[config.mk]
export PLATFORM = asap7
export DESIGN_NAME = bsr_block_sched_flat
export DESIGN_NICKNAME = d
export VERILOG_FILES = /design/src/rtl/bsr_block_sched_if.sv /design/src/rtl/bsr_block_sched.sv /design/src/flat_wrapper.sv
export SDC_FILE = /design/constraint.sdc
export NUM_CORES = 1
export LEC_CHECK = 0
export BUFFER_PORTS_ARGS = -buffer_cell BUFx2_ASAP7_75t_R
export CORE_MARGIN = 1.5
export CORE_UTILIZATION = 41
export CORNER = TC
export CTS_CLUSTER_DIAMETER = 40
export DETAILED_ROUTE_END_ITERATION = 8
export PLACE_DENSITY = 0.59
export SKIP_CTS_REPAIR_TIMING = 1
export SYNTH_ARGS = -nofsm -noshare
export SYNTH_HDL_FRONTEND = slang
export SYNTH_SLANG_ARGS = --single-unit
[constraint.sdc]
# times in ps, capacitances in fF
create_clock -name clk -period 1080 [get_ports clk]
set_clock_uncertainty 10 [all_clocks]
set_input_delay 108 -clock clk [delete_from_list [all_inputs] [get_ports clk]]
set_output_delay 108 -clock clk [all_outputs]
set_load 2 [all_outputs]
[src/rtl/bsr_block_sched_if.sv]
// Descriptor stream from the block scheduler to the weight loader / array sequencer.
// valid/ready handshake; all payload fields are owned by the master and held while valid.
interface bsr_block_sched_if #(
    parameter int BRAM_ADDR_W = 10,
    parameter int WGT_ADDR_W  = 17
);
    logic                   valid;
    logic                   ready;
    logic [15:0]            row;
    logic [15:0]            col;
    logic [BRAM_ADDR_W-1:0] blk;
    logic [WGT_ADDR_W-1:0]  wgt_addr;
    logic                   last;

    modport master (output valid, row, col, blk, wgt_addr, last, input ready);
    modport slave  (input valid, row, col, blk, wgt_addr, last, output ready);
endinterface

[src/rtl/bsr_block_sched.sv]
// Walks row_ptr/col_idx BRAMs and emits one descriptor per non-zero block; first valid 7 edges after start,
// then 3 cycles per block and 3 per row change. Descriptor is held until ready; row_ptr is checked on the way.
module bsr_block_sched #(
    parameter int BRAM_ADDR_W = 10,
    parameter int WGT_ADDR_W  = 17,
    parameter int BLOCK_BYTES = 200
) (
    input  logic                   clk,
    input  logic                   rst,
    input  logic                   start,
    input  logic [31:0]            num_rows,
    input  logic [31:0]            total_blocks,
    output logic                   busy,
    output logic                   done,
    output logic                   error,
    output logic                   row_ptr_re,
    output logic [BRAM_ADDR_W-1:0] row_ptr_raddr,
    input  logic [31:0]            row_ptr_rdata,
    output logic                   col_idx_re,
    output logic [BRAM_ADDR_W-1:0] col_idx_raddr,
    input  logic [15:0]            col_idx_rdata,
    bsr_block_sched_if.master      desc
);
    typedef enum logic [3:0] {
        IDLE, RD_P0, WAIT_P0, CHK_ROW, RD_PN, WAIT_PN, RD_COL, WAIT_COL, EMIT, ERR, DONE_ST
    } state_t;

    state_t                state;
    logic [31:0]           nrows_q;
    logic [31:0]           total_q;
    logic [31:0]           r;
    logic [31:0]           k;
    logic [31:0]           prev;
    logic [31:0]           row_end;
    logic [WGT_ADDR_W-1:0] wgt;

    always_ff @(posedge clk) begin
        if (rst) begin
            state         <= IDLE;
            nrows_q       <= '0;
            total_q       <= '0;
            r             <= '0;
            k             <= '0;
            prev          <= '0;
            row_end       <= '0;
            wgt           <= '0;
            busy          <= 1'b0;
            done          <= 1'b0;
            error         <= 1'b0;
            row_ptr_re    <= 1'b0;
            row_ptr_raddr <= '0;
            col_idx_re    <= 1'b0;
            col_idx_raddr <= '0;
            desc.valid    <= 1'b0;
            desc.row      <= '0;
            desc.col      <= '0;
            desc.blk      <= '0;
            desc.wgt_addr <= '0;
            desc.last     <= 1'b0;
        end else begin
            // Read enables are one-cycle pulses issued on entry to the RD_* states.
            row_ptr_re <= 1'b0;
            col_idx_re <= 1'b0;
            case (state)
                IDLE: begin
                    done <= 1'b0;
                    if (start) begin
                        nrows_q       <= num_rows;
                        total_q       <= total_blocks;
                        error         <= 1'b0;
                        busy          <= 1'b1;
                        r             <= '0;
                        k             <= '0;
                        prev          <= '0;
                        wgt           <= '0;
                        row_ptr_re    <= 1'b1;
                        row_ptr_raddr <= '0;
                        state         <= RD_P0;
                    end
                end
                RD_P0: state <= WAIT_P0;
                WAIT_P0: begin
                    if (row_ptr_rdata != 32'd0) begin
                        error <= 1'b1;
                        state <= ERR;
                    end else begin
                        prev  <= '0;
                        state <= CHK_ROW;
                    end
                end
                CHK_ROW: begin
                    if (r == nrows_q) begin
                        if (prev != total_q) begin
                            error <= 1'b1;
                            state <= ERR;
                        end else begin
                            busy  <= 1'b0;
                            done  <= 1'b1;
                            state <= DONE_ST;
                        end
                    end else begin
                        row_ptr_re    <= 1'b1;
                        row_ptr_raddr <= BRAM_ADDR_W'(r + 32'd1);
                        state         <= RD_PN;
                    end
                end
                RD_PN: state <= WAIT_PN;
                WAIT_PN: begin
                    row_end <= row_ptr_rdata;
                    if (row_ptr_rdata < prev || row_ptr_rdata > total_q) begin
                        error <= 1'b1;
                        state <= ERR;
                    end else if (row_ptr_rdata == prev) begin
                        r     <= r + 32'd1;
                        state <= CHK_ROW;
                    end else begin
                        col_idx_re    <= 1'b1;
                        col_idx_raddr <= k[BRAM_ADDR_W-1:0];
                        state         <= RD_COL;
                    end
                end
                RD_COL: state <= WAIT_COL;
                WAIT_COL: begin
                    desc.valid    <= 1'b1;
                    desc.row      <= r[15:0];
                    desc.col      <= col_idx_rdata;
                    desc.blk      <= k[BRAM_ADDR_W-1:0];
                    desc.wgt_addr <= wgt;
                    desc.last     <= (k + 32'd1 == total_q);
                    state         <= EMIT;
                end
                EMIT: begin
                    if (desc.ready) begin
                        desc.valid <= 1'b0;
                        k          <= k + 32'd1;
                        wgt        <= wgt + WGT_ADDR_W'(BLOCK_BYTES);
                        prev       <= k + 32'd1;
                        if (k + 32'd1 == row_end) begin
                            r     <= r + 32'd1;
                            state <= CHK_ROW;
                        end else begin
                            col_idx_re    <= 1'b1;
                            col_idx_raddr <= BRAM_ADDR_W'(k + 32'd1);
                            state         <= RD_COL;
                        end
                    end
                end
                ERR: begin
                    busy  <= 1'b0;
                    done  <= 1'b1;
                    state <= DONE_ST;
                end
                DONE_ST: begin
                    busy <= 1'b0;
                    done <= 1'b1;
                    if (!start) state <= IDLE;
                end
                default: state <= IDLE;
            endcase
        end
    end
endmodule

[src/flat_wrapper.sv]
// flat-port wrapper written by rule: the top's interface ports become plain ports
module bsr_block_sched_flat 
#(
    parameter int BRAM_ADDR_W = 10,
    parameter int WGT_ADDR_W  = 17,
    parameter int BLOCK_BYTES = 200
)
  (clk, rst, start, num_rows, total_blocks, busy, done, error, row_ptr_re, row_ptr_raddr, row_ptr_rdata, col_idx_re, col_idx_raddr, col_idx_rdata, desc_valid, desc_row, desc_col, desc_blk, desc_wgt_addr, desc_last, desc_ready);
  bsr_block_sched_if #(.BRAM_ADDR_W(BRAM_ADDR_W), .WGT_ADDR_W(WGT_ADDR_W)) desc_i ();
  input  logic clk;
  input  logic rst;
  input  logic start;
  input  logic [31:0] num_rows;
  input  logic [31:0] total_blocks;
  output logic busy;
  output logic done;
  output logic error;
  output logic row_ptr_re;
  output logic [BRAM_ADDR_W-1:0] row_ptr_raddr;
  input  logic [31:0] row_ptr_rdata;
  output logic col_idx_re;
  output logic [BRAM_ADDR_W-1:0] col_idx_raddr;
  input  logic [15:0] col_idx_rdata;
  output wire logic [$bits(desc_i.valid)-1:0] desc_valid;
  output wire logic [$bits(desc_i.row)-1:0] desc_row;
  output wire logic [$bits(desc_i.col)-1:0] desc_col;
  output wire logic [$bits(desc_i.blk)-1:0] desc_blk;
  output wire logic [$bits(desc_i.wgt_addr)-1:0] desc_wgt_addr;
  output wire logic [$bits(desc_i.last)-1:0] desc_last;
  input wire logic [$bits(desc_i.ready)-1:0] desc_ready;
  assign desc_valid = desc_i.valid;
  assign desc_row = desc_i.row;
  assign desc_col = desc_i.col;
  assign desc_blk = desc_i.blk;
  assign desc_wgt_addr = desc_i.wgt_addr;
  assign desc_last = desc_i.last;
  assign desc_i.ready = desc_ready;
  bsr_block_sched #(.BRAM_ADDR_W(BRAM_ADDR_W), .WGT_ADDR_W(WGT_ADDR_W), .BLOCK_BYTES(BLOCK_BYTES)) u_core (.clk(clk), .rst(rst), .start(start), .num_rows(num_rows), .total_blocks(total_blocks), .busy(busy), .done(done), .error(error), .row_ptr_re(row_ptr_re), .row_ptr_raddr(row_ptr_raddr), .row_ptr_rdata(row_ptr_rdata), .col_idx_re(col_idx_re), .col_idx_raddr(col_idx_raddr), .col_idx_rdata(col_idx_rdata), .desc(desc_i));
endmodule
=== After elaboration in Yosys (flattened, before gate mapping) ===
Index checks and enable logic that the tools add are counted.

* $add $sub $neg: 3
* $mul: 0
* Div/mod/pow operators: 0
* $lt $le $gt $ge: 2
* Equality and inequality tests: 30
* Shift-type cells: 0
* Mux-type cells: 54
* Bitwise operators: 0
* Reductions and logical operators: 23

{| class="wikitable"
|+ Operator list
! cell !! count
|-
| 2-to-1 mux 32 bit || 7
|-
| one-hot mux 32 bit (3 select lines) || 2
|-
| == test 32 bit || 4
|-
| adder 32 x 1 -> 32 bit (second input constant) || 2
|-
| one-hot mux 32 bit (2 select lines) || 1
|-
| 2-to-1 mux 10 bit || 6
|-
| one-hot mux 4 bit (11 select lines) || 1
|-
| one-hot mux 10 bit (2 select lines) || 2
|-
| 2-to-1 mux 17 bit || 2
|-
| one-hot mux 17 bit (2 select lines) || 1
|-
| greater-than comparator 32 bit || 1
|-
| less-than comparator 32 bit || 1
|-
| != test 32 bit || 1
|-
| nonzero test 32 bit || 1
|-
| 2-to-1 mux 4 bit || 6
|-
| != test 2 bit (second input constant) || 9
|-
| adder 17 x 8 -> 17 bit (second input constant) || 1
|-
| 2-to-1 mux 1 bit || 17
|-
| == test 4 x 3 -> 1 bit (second input constant) || 4
|-
| == test 4 bit (second input constant) || 3
|-
| != test 2 x 1 -> 1 bit (second input constant) || 6
|-
| AND reduction 3 bit || 4
|-
| AND reduction 6 bit || 2
|-
| nonzero test 3 bit || 3
|-
| other kinds (15) || 25
|}

* Flip-flop bits (word level): 299
* Bits in latches: 0
* Bits in writable memories: 0
* ROM bits: 0
* Input bits: 116
* Output and inout bits: 86
* Word-level logic and storage cells: 133
* Memories: 0

=== Logic depth before layout (Yosys ltp) ===
Gate-level depths: netlist of run 1.

* Word-level depth: 5
* Gate-level depth with buffers: 14
* Gate-level depth less buffers: 10

=== Least setup slack after synthesis of run 1 ===
No wires, ideal clock.

* Path type: flip-flop to flip-flop
* Start point: reg u_core.k[2]
* End point: reg u_core.r[15]
* Library setup time: 20.7 ps
* Arrival: 530.3 ps
* Data required time: 1049.3 ps
* Setup slack: 518.9 ps
* Cell stages (with the launch flop): 14
* Buffers on the path: 3
* Period minus slack after synthesis: 561.1 ps
* Path through: DFFHQNx1 > BUFx6f > OR5x1 > OR5x1 > BUFx3 > OR3x2 > AND2x2 > OR5x1 > OR5x1 > OR5x1 > AO211x2 > BUFx6f > OR4x1 > AOI22x1

* Word-level cells in the longest chain between the ends: 4

{| class="wikitable"
|+ Ends and longest elaborated chain
! element !! RTL line !! source
|-
| start: declaration || bsr_block_sched.sv:32 || <nowiki>logic [31:0] k;</nowiki>
|-
| start signal: assignment || bsr_block_sched.sv:135 || <nowiki>k <= k + 32'd1;</nowiki>
|-
| adder 32 x 1 -> 32 bit || bsr_block_sched.sv:138 || <nowiki>if (k + 32'd1 == row_end) begin</nowiki>
|-
| == test 32 bit || bsr_block_sched.sv:138 ||
|-
| != test 2 x 1 -> 1 bit (no line) || - ||
|-
| AND reduction 6 bit (no line) || - ||
|-
| end signal: assignment || bsr_block_sched.sv:114 || <nowiki>r <= r + 32'd1;</nowiki>
|-
| end signal: assignment || bsr_block_sched.sv:139 || <nowiki>r <= r + 32'd1;</nowiki>
|-
| end: declaration || bsr_block_sched.sv:31 || <nowiki>logic [31:0] r;</nowiki>
|}

Every way passes these cells.
A chain may end at the register's enable or synchronous reset.

=== Final worst setup path of run 1 ===
* Start point: reg u_core.k[0]
* End point: reg u_core.col_idx_raddr[2]

* Word-level cells in the longest chain between the ends: 4
* Elaborated cells on any way between the ends: 7
* Classes of those cells: add/sub (1); eq/ne (2); mux (3); reduce/logical (1)

{| class="wikitable"
|+ Ends and longest elaborated chain
! element !! RTL line !! source
|-
| adder 32 x 1 -> 32 bit * || bsr_block_sched.sv:138 ||
|-
| == test 32 bit / 2-to-1 mux 10 bit (equally long branches) || bsr_block_sched.sv:138 ||
|-
| != test 2 bit (no line) / 2-to-1 mux 10 bit (equally long branches) || - ||
|-
| AND reduction 5 bit (no line) / one-hot mux 10 bit (2 select lines) (equally long branches) || - ||
|-
| end signal: assignment || bsr_block_sched.sv:118 || <nowiki>col_idx_raddr <= k[BRAM_ADDR_W-1:0];</nowiki>
|-
| end signal: assignment || bsr_block_sched.sv:143 || <nowiki>col_idx_raddr <= BRAM_ADDR_W'(k + 32'd1);</nowiki>
|-
| end: declaration || bsr_block_sched.sv:20 || <nowiki>output logic [BRAM_ADDR_W-1:0] col_idx_raddr,</nowiki>
|}

Every way passes the cells marked *; elsewhere a longest branch is shown, timed or not. The select of a mux whose other input is x is not followed.

==> flow_summary.toml, run 1 <==
[route]
drc = 0
routed_wl_um = 6500
first_pass_iters = 4
via_count = 17900
initialDrtViolationCount = 310
avgViaCountPerCell = 8.15
ant_nets = 0
wl_per_cell_um = 2.95

[clock_tree]
clock_sinks = 293
cts_root_buffer = "BUFx8"
cts_max_path_buffers = 3
path_clk_slew_ps = 19
ctsHtreeMaxLevel = 1
clock_latency_ps = 94
cts_buffers = 19
cts_tree = "built"

[hold_path]
whs_path_depth = 2
hold_class = "input port to flop"

[placed_design]
port_buffers = 198
hpwl_um = 4870
gp_congestion = 0.626

[timing]
hold_viol = 0
finalMaxSlewViolations = 0
tightestPinTransition_ps = 269
finalCritPeriodShare_pct = 66.1
rsz0062_at_grt = "false"
setup_viol = 0
fin_tns_setup_ps = 0
maxSlewHeadroom_pct = 16.0
period_minus_slack_ps = 713
max_freq_ghz = 1.40

[floorplan]
die_area_um2 = 761
initial_core_util_pct = 41.5
die_x_um = 27.6
io_pins = 202
core_area_um2 = 597
rows = 90
die_h_um = 27.6

[pwr]
netSwitchingPower_mw = 0.387
seqPwrFrac_pct = 39.8
peakVddDrop_v = 0.00164
powerDensity_nw_per_um2 = 4220
p_total_mw = 1.13
internal_power_mw = 0.739
pwr-share-clk_pct = 24.0
swShare_pct = 34.4
leakage_nw = 258
combPwrFrac_pct = 36.2

[synth]
postSynthAreaPerCell_um2 = 0.130
synth_top_area_cell = "DFFHQNx1"
synthFlopType = "DFFHQNx1"
syn_area_um2 = 248
synth_cell_types = 41
synth_seq_area_share_pct = 34.5
synthCells = 1908
netlist_top_cells_area = "DFFHQNx1 (34%), OA211x2 (8.4%), XOR2x2 (7.1%)"
yosysWarnings = 1
synth-seq-cells = 293
post-synth-top-area-fraction_pct = 34.5
synthArstFlopShare_pct = 0

[setup_path]
critPathLaunchType = "flop"
r2r.worst_path.cells = 10
arrival_ps = 790
critPathRequiredTime_ps = 1157
endpoint_kind = "flop"
worstSetupPathType = "flop to flop"
crit_path_max_fanout = 21

[final_layout]
syn2layout_area_growth_pct = 7.77
final_core_util_pct = 44.7
fin_nets = 2124
drive_above_1_share_pct = 41.8
multiInputGateArea_um2 = 145
seqCellArea_um2 = 85.4
antenna_cells = 0
fillCellCount = 3005
mostFrequentLayoutCells = "DFFHQNx1 (293), BUFx2 (197), OA211x2 (178)"
layout_commonest_cell = "DFFHQNx1"

[global_routing]
grt_pass1_wl_um = 9490
grt_max_degree = 125
overflow = 0
grt_usage_pct = 9.84
grt_pass1_vias = 16000

[outcome]
outcome = "finished, final reports clean"

[flow_run]
cap_violations = 0
[kinds of logic after synthesis]
group,after synthesis,synth area share (%)
adder cells (fa/ha/maj),13,0.688
other,1,0.0176
AND/OR/NAND/NOR,633,23.6
XOR/XNOR,189,12.2
flip-flops,293,34.5
buffers and inverters,300,6.93
AO/OA/AOI/OAI,479,22.1
[routing by layer]
metal | routed length [um] | vias up | GRT usage [%]
M1 | - | 6796 | -
M2 | 2630 | 9995 | 23.1
M3 | 3080 | 946 | 19.7
M4 | 501 | 201 | 2.39
M5 | 290 | 0 | 2.62
M6 | 0 | 0 | 0
M7 | 0 | - | 0
[final timing paths]
kind	from	endpoint	slack, ps
hold reg to reg	u_core.done	u_core.done	49
hold / removal	total_blocks[22]	u_core.total_q[22]	35
setup / recovery	u_core.k[0]	u_core.col_idx_raddr[2]	367
setup reg to reg	u_core.k[0]	u_core.col_idx_raddr[2]	367
[cell usage after synthesis (7+ instances only)]
master / number
OA211x2: 178
NOR3x1: 7
OR3x1: 85
MAJx2: 13
AOI22x1: 10
BUFx2: 126
AND4x1: 28
AO32x1: 11
DFFHQNx1: 293
NOR2x1: 111
AOI21x1: 31
OAI21x1: 28
XOR2x2: 110
AO221x1: 13
OR4x1: 47
AND3x1: 36
NAND2x1: 177
AND2x2: 44
XNOR2x2: 79
OR5x1: 27
AND5x1: 13
OR2x2: 53
AO21x1: 65
INVx1: 169
OA21x2: 107
AO22x1: 12
[critical path: stages (launching register included)]
cell and delay (ps):
DFFHQNx1 98, OR5x1 105, OR5x1 91, OR4x1 64, XOR2x2 49, OA21x2 24
AND5x1 40, AND5x1 49, AOI22x1 64, OA211x2 77, OA21x2 25
[flip-flops by register name, summed over array words and instances (netlist names), 16 cells and up]
name             flops
u_core.k            32
u_core.nrows_q      32
u_core.prev         32
u_core.r            32
u_core.row_end      32
u_core.total_q      32
u_core.desc.col     16
u_core.desc.row     16
[per-stage QoR]
step / std cells / cell area [um2] / worst slack, ps / hold WS [ps]
after global placement: 2167 / 259 / 388 / 50.5
after CTS: 2201 / 267 / 377 / 30.6
after detailed placement: 2167 / 259 / 380 / 50.0
after floorplan: 1910 / 248 / 519 / 46.8
final: 2201 / 267 / 367 / 34.8
after global routing: 2201 / 267 / 352 / 29.5
[power groups by stage]
stage / Sequential, mW / Combinational [mW] / Clock [mW]
floorplan: 0.439 / 0.370 / 0
global placement: 0.460 / 0.403 / 0
detailed placement: 0.460 / 0.404 / 0
CTS: 0.449 / 0.406 / 0.273
global route: 0.452 / 0.425 / 0.283
finish: 0.449 / 0.408 / 0.270
[final cells by class]
cell class,instances,share of cell area [%]
well taps,180,1.96
flip-flops and latches,293,32.0
clock buffers,26,2.64
inverters,169,2.78
multi-input cells,1314,54.4
repair buffers,208,5.80
tie cells,3,0.0491
clock inverters,8,0.420
(Power assumes the default switching activity.)
==> run 2, diff against run 1 <==
==> constraint.sdc (replaced) <==
# times in ps, capacitances in fF
create_clock -name clk -period 695 [get_ports clk]
set_clock_uncertainty 10 [all_clocks]
set_input_delay 69.5 -clock clk [delete_from_list [all_inputs] [get_ports clk]]
set_output_delay 69.5 -clock clk [all_outputs]
set_load 2 [all_outputs]
==> flow_summary.toml, run 2 (synthesized netlist as in run 1, its figures left out) <==
[global_routing]
grt_usage_pct = 9.83
grt-busiest-layer = "M2"
gr-usage-m4_pct = 2.37
grtUsagem3_pct = 20.0
grt_pass1_wl_um = 9500
grt_pass1_vias = 16000
grt_use_m2_pct = 23.1
grt_max_degree = 137
overflow = 0

[timing]
max_freq_ghz = 1.54
maxSlewHeadroom_pct = 23.9
tightestPinTransition_ps = 244
fin_tns_setup_ps = 0
period_minus_slack_ps = 648
finalMaxSlewViolations = 0
whs_ps = 6.43
rsz0062_at_grt = "false"
finalCritPeriodShare_pct = 93.3
hold_viol = 0
setup_viol = 0

[setup_path]
worstSetupPathType = "flop to flop"
arrival_ps = 722
crit_path_max_fanout = 21
endpoint_kind = "flop"
critPathRequiredTime_ps = 768
critPathLaunchType = "flop"

[pwr]
leakage_nw = 263
powerDensity_nw_per_um2 = 6390
peakVddDrop_v = 0.00328

[outcome]
outcome = "finished, final reports clean"

[final_layout]
multiInputGateArea_um2 = 145
fin_nets = 2194
layout_commonest_cell = "DFFHQNx1"
fillCellCount = 3047
seqCellArea_um2 = 85.4
mostFrequentLayoutCells = "DFFHQNx1 (293), BUFx2 (265), OA211x2 (178)"
syn2layout_area_growth_pct = 9.61
drive_above_1_share_pct = 43.7
antenna_cells = 0

[route]
wl_per_cell_um = 2.87
first_pass_iters = 4
drc = 0
ant_nets = 0
via_count = 18100
avgViaCountPerCell = 7.97
initialDrtViolationCount = 524
routed_wl_um = 6510

[floorplan]
die_area_um2 = 761
io_pins = 202
core_area_um2 = 597
die_x_um = 27.6
rows = 90
initial_core_util_pct = 41.5
die_h_um = 27.6

[hold_path]
hold_class = "input port to flop"

[clock_tree]
cts_tree = "built"
clock_latency_ps = 92
cts_buffers = 19
ctsHtreeMaxLevel = 1
cts_root_buffer = "BUFx8"
clock_sinks = 293
cts_max_path_buffers = 3
path_clk_slew_ps = 18

[placed_design]
port_buffers = 198
hpwl_um = 4890
gp_congestion = 0.625

[flow_run]
cap_violations = 0
==> run 2: changes by cell type in the layout (fill, tap and decap cells not counted), sizes merged <==
cell     previous run  this run
BUF               234       307
CKINVDC             1         0
INV               176       174
==> run 2: final timing paths <==
kind,start,slack [ps],end,cells after the start
hold / removal,row_ptr_rdata[17],6,u_core.row_end[17],2
hold reg to reg,u_core.done,50,u_core.done,1
setup reg to reg,u_core.k[9],47,u_core.col_idx_raddr[2],10
setup / recovery,u_core.k[9],47,u_core.col_idx_raddr[2],10
==> run 2: report_power, final <==
group | leakage, nW | internal [mW] | total [mW] | switching [mW]
Sequential | 64.6 | 0.608 | 0.696 | 0.0871
Clock | 11.3 | 0.212 | 0.401 | 0.188
Combinational | 187 | 0.324 | 0.641 | 0.317
==> run 2: area by class of cell <==
type,count,area share (%)
repair buffers,278,7.64
flip-flops and latches,293,31.4
clock inverters,5,0.161
tie cells,3,0.0483
well taps,180,1.93
clock buffers,29,2.60
multi-input cells,1314,53.4
inverters,169,2.74
==> run 2: metrics by stage <==
stage,util (%),setup slack (ps),area [um2],std cells,total power [mW]
6_report,45.5,46.7,272,2271,1.74
5_1_grt,45.5,34.7,272,2271,1.79
4_1_cts,44.7,54.4,267,2207,1.74
3_5_place_dp,43.5,59.0,260,2173,1.34
3_3_place_gp,43.5,68.4,260,2173,1.34
2_1_floorplan,-,134,248,1910,1.26
==> run 2: critical path: stages (launching register included) <==
cell and delay [ps]:
DFFHQNx1 81, OR5x1 64, OR5x1 82, OR4x1 65, XOR2x2 49, OA21x2 24, AND5x1 40, AND5x1 50
AOI22x1 64, OA211x2 77, OA21x2 25
==> run 2: layer usage <==
metal  routed length [um]  vias to the layer above
M1                      -                     6936
M2                   2630                    10000
M3                   3140                      919
M4                    478                      192
M5                    255                        2
M6                      0                        0
M7                      0                        -
==> run 3, diff against run 2 <==
--- a/config.mk
+++ b/config.mk
@@ -9,9 +9,11 @@
 export CORE_MARGIN = 1.5
 export CORE_UTILIZATION = 41
 export CORNER = TC
+export CTS_BUF_LIST = BUFx16f_ASAP7_75t_R
 export CTS_CLUSTER_DIAMETER = 40
 export DETAILED_ROUTE_END_ITERATION = 8
 export PLACE_DENSITY = 0.59
+export SETUP_SLACK_MARGIN = 40.0
 export SKIP_CTS_REPAIR_TIMING = 1
 export SYNTH_ARGS = -nofsm -noshare
 export SYNTH_HDL_FRONTEND = slang
==> flow_summary.toml, run 3 (synthesized netlist as in run 1, its figures left out) <==
[hold_path]
hold_end = "u_core.total_q[31]"
hold_class = "input port to flop"
holdCritStartpoint = "total_blocks[31]"
whs_path_depth = 2

[flow_run]
cap_violations = 0

[floorplan]
die_h_um = 27.6
io_pins = 202
die_x_um = 27.6
core_area_um2 = 597
initial_core_util_pct = 41.5
die_area_um2 = 761
rows = 90

[clock_tree]
cts_max_path_buffers = 3
cts_buffers = 19
cts_tree = "built"
ctsHtreeMaxLevel = 1
clock_sinks = 293
cts_root_buffer = "BUFx16f"
clock_latency_ps = 76
path_clk_slew_ps = 19

[route]
drc = 0
first_pass_iters = 4
ant_nets = 0
routed_wl_um = 6510
top_layer = "M6"
avgViaCountPerCell = 8.12
wl_per_cell_um = 2.95
initialDrtViolationCount = 510
dr_wl_m4_um = 502
route.m3.wl_um = 3130
drt-m2-wl_um = 2610
via_count = 17900

[pwr]
peakVddDrop_v = 0.00366
leakage_nw = 258
powerDensity_nw_per_um2 = 6470

[setup_path]
r2r_start = "u_core.k[3]"
arrival_ps = 694
critPathLaunchType = "flop"
r2r_slack_ps = 51
critPathRequiredTime_ps = 745
worst_r2r_endpoint = "u_core.r[12]"
worstSetupPathType = "flop to flop"
endpoint_kind = "flop"
crit_path_max_fanout = 20
r2r.worst_path.cells = 10

[timing]
finalMaxSlewViolations = 0
maxSlewHeadroom_pct = 23.7
fin_tns_setup_ps = 0
max_freq_ghz = 1.55
setup_viol = 0
finalCritPeriodShare_pct = 92.6
period_minus_slack_ps = 644
hold_viol = 0
rsz0062_at_grt = "false"
whs_ps = 14.3
tightestPinTransition_ps = 244

[placed_design]
port_buffers = 198
hpwl_um = 4890
gp_congestion = 0.625
dpl.cell_count = 2173

[global_routing]
grt_usage_pct = 9.84
grt_pass1_vias = 16000
grt_max_degree = 137
grt_pass1_wl_um = 9500
overflow = 0

[final_layout]
layout_commonest_cell = "DFFHQNx1"
antenna_cells = 0
mostFrequentLayoutCells = "DFFHQNx1 (293), BUFx2 (197), OA211x2 (178)"
final_cells = 2208
drive_above_1_share_pct = 41.7
fillCellCount = 3053
fin_nets = 2131
syn2layout_area_growth_pct = 7.72

[outcome]
outcome = "finished, final reports clean"
## run 3: layout make-up
cell class | instances | area [um2] | share of cell area, %
multi-input cells | 1315 | 145 | 54.4
repair buffers | 214 | 16.1 | 6.02
flip-flops and latches | 293 | 85.4 | 32.0
clock inverters | 14 | 0.904 | 0.339
inverters | 169 | 7.44 | 2.78
well taps | 180 | 5.25 | 1.97
clock buffers | 20 | 6.42 | 2.40
tie cells | 3 | 0.131 | 0.0491
## run 3: critical path, stage by stage, from the launching register on
cell and delay (ps):
DFFHQNx1 72, OR5x1 74, OR5x1 84, OR3x2 59, AND2x2 27, OR5x1 47, OR5x1 47, OR5x1 64
AO211x2 60, AOI21x1 43, AO32x1 33
## run 3: layer usage
layer / vias to the layer above / track usage, %
M7: - / 0
M2: 9944 / 23.0
M1: 6813 / -
M3: 973 / 20.0
M4: 204 / 2.40
M5: 4 / 2.36
M6: 0 / 0
## run 3: where the power goes
part | internal, mW | leakage, nW | switching [mW] | total (mW)
Sequential | 0.609 | 64.6 | 0.0871 | 0.696
Clock | 0.205 | 11.1 | 0.192 | 0.396
Combinational | 0.319 | 183 | 0.316 | 0.636
## run 3: how the worst max path moves through the flow
stage	start	depth (start not counted)	slack (ps)	endpoint
floorplan	u_core.k[2]	13	134	u_core.r[15]
global placement	u_core.k[3]	10	68	u_core.col_idx_raddr[2]
detailed placement	u_core.k[3]	10	59	u_core.col_idx_raddr[2]
CTS	u_core.k[9]	10	54	u_core.col_idx_raddr[2]
global route	u_core.k[9]	10	46	u_core.r[12]
finish	u_core.k[3]	10	51	u_core.r[12]
## run 3: per-stage QoR
step	power, mW	instance area [um2]	utilization, %	setup slack [ps]
5_1_grt	1.78	267	44.7	45.7
2_1_floorplan	1.26	248	-	134
4_1_cts	1.73	267	44.7	54.4
3_3_place_gp	1.34	260	43.5	68.4
3_5_place_dp	1.34	260	43.5	59.0
6_report	1.73	267	44.7	51.4
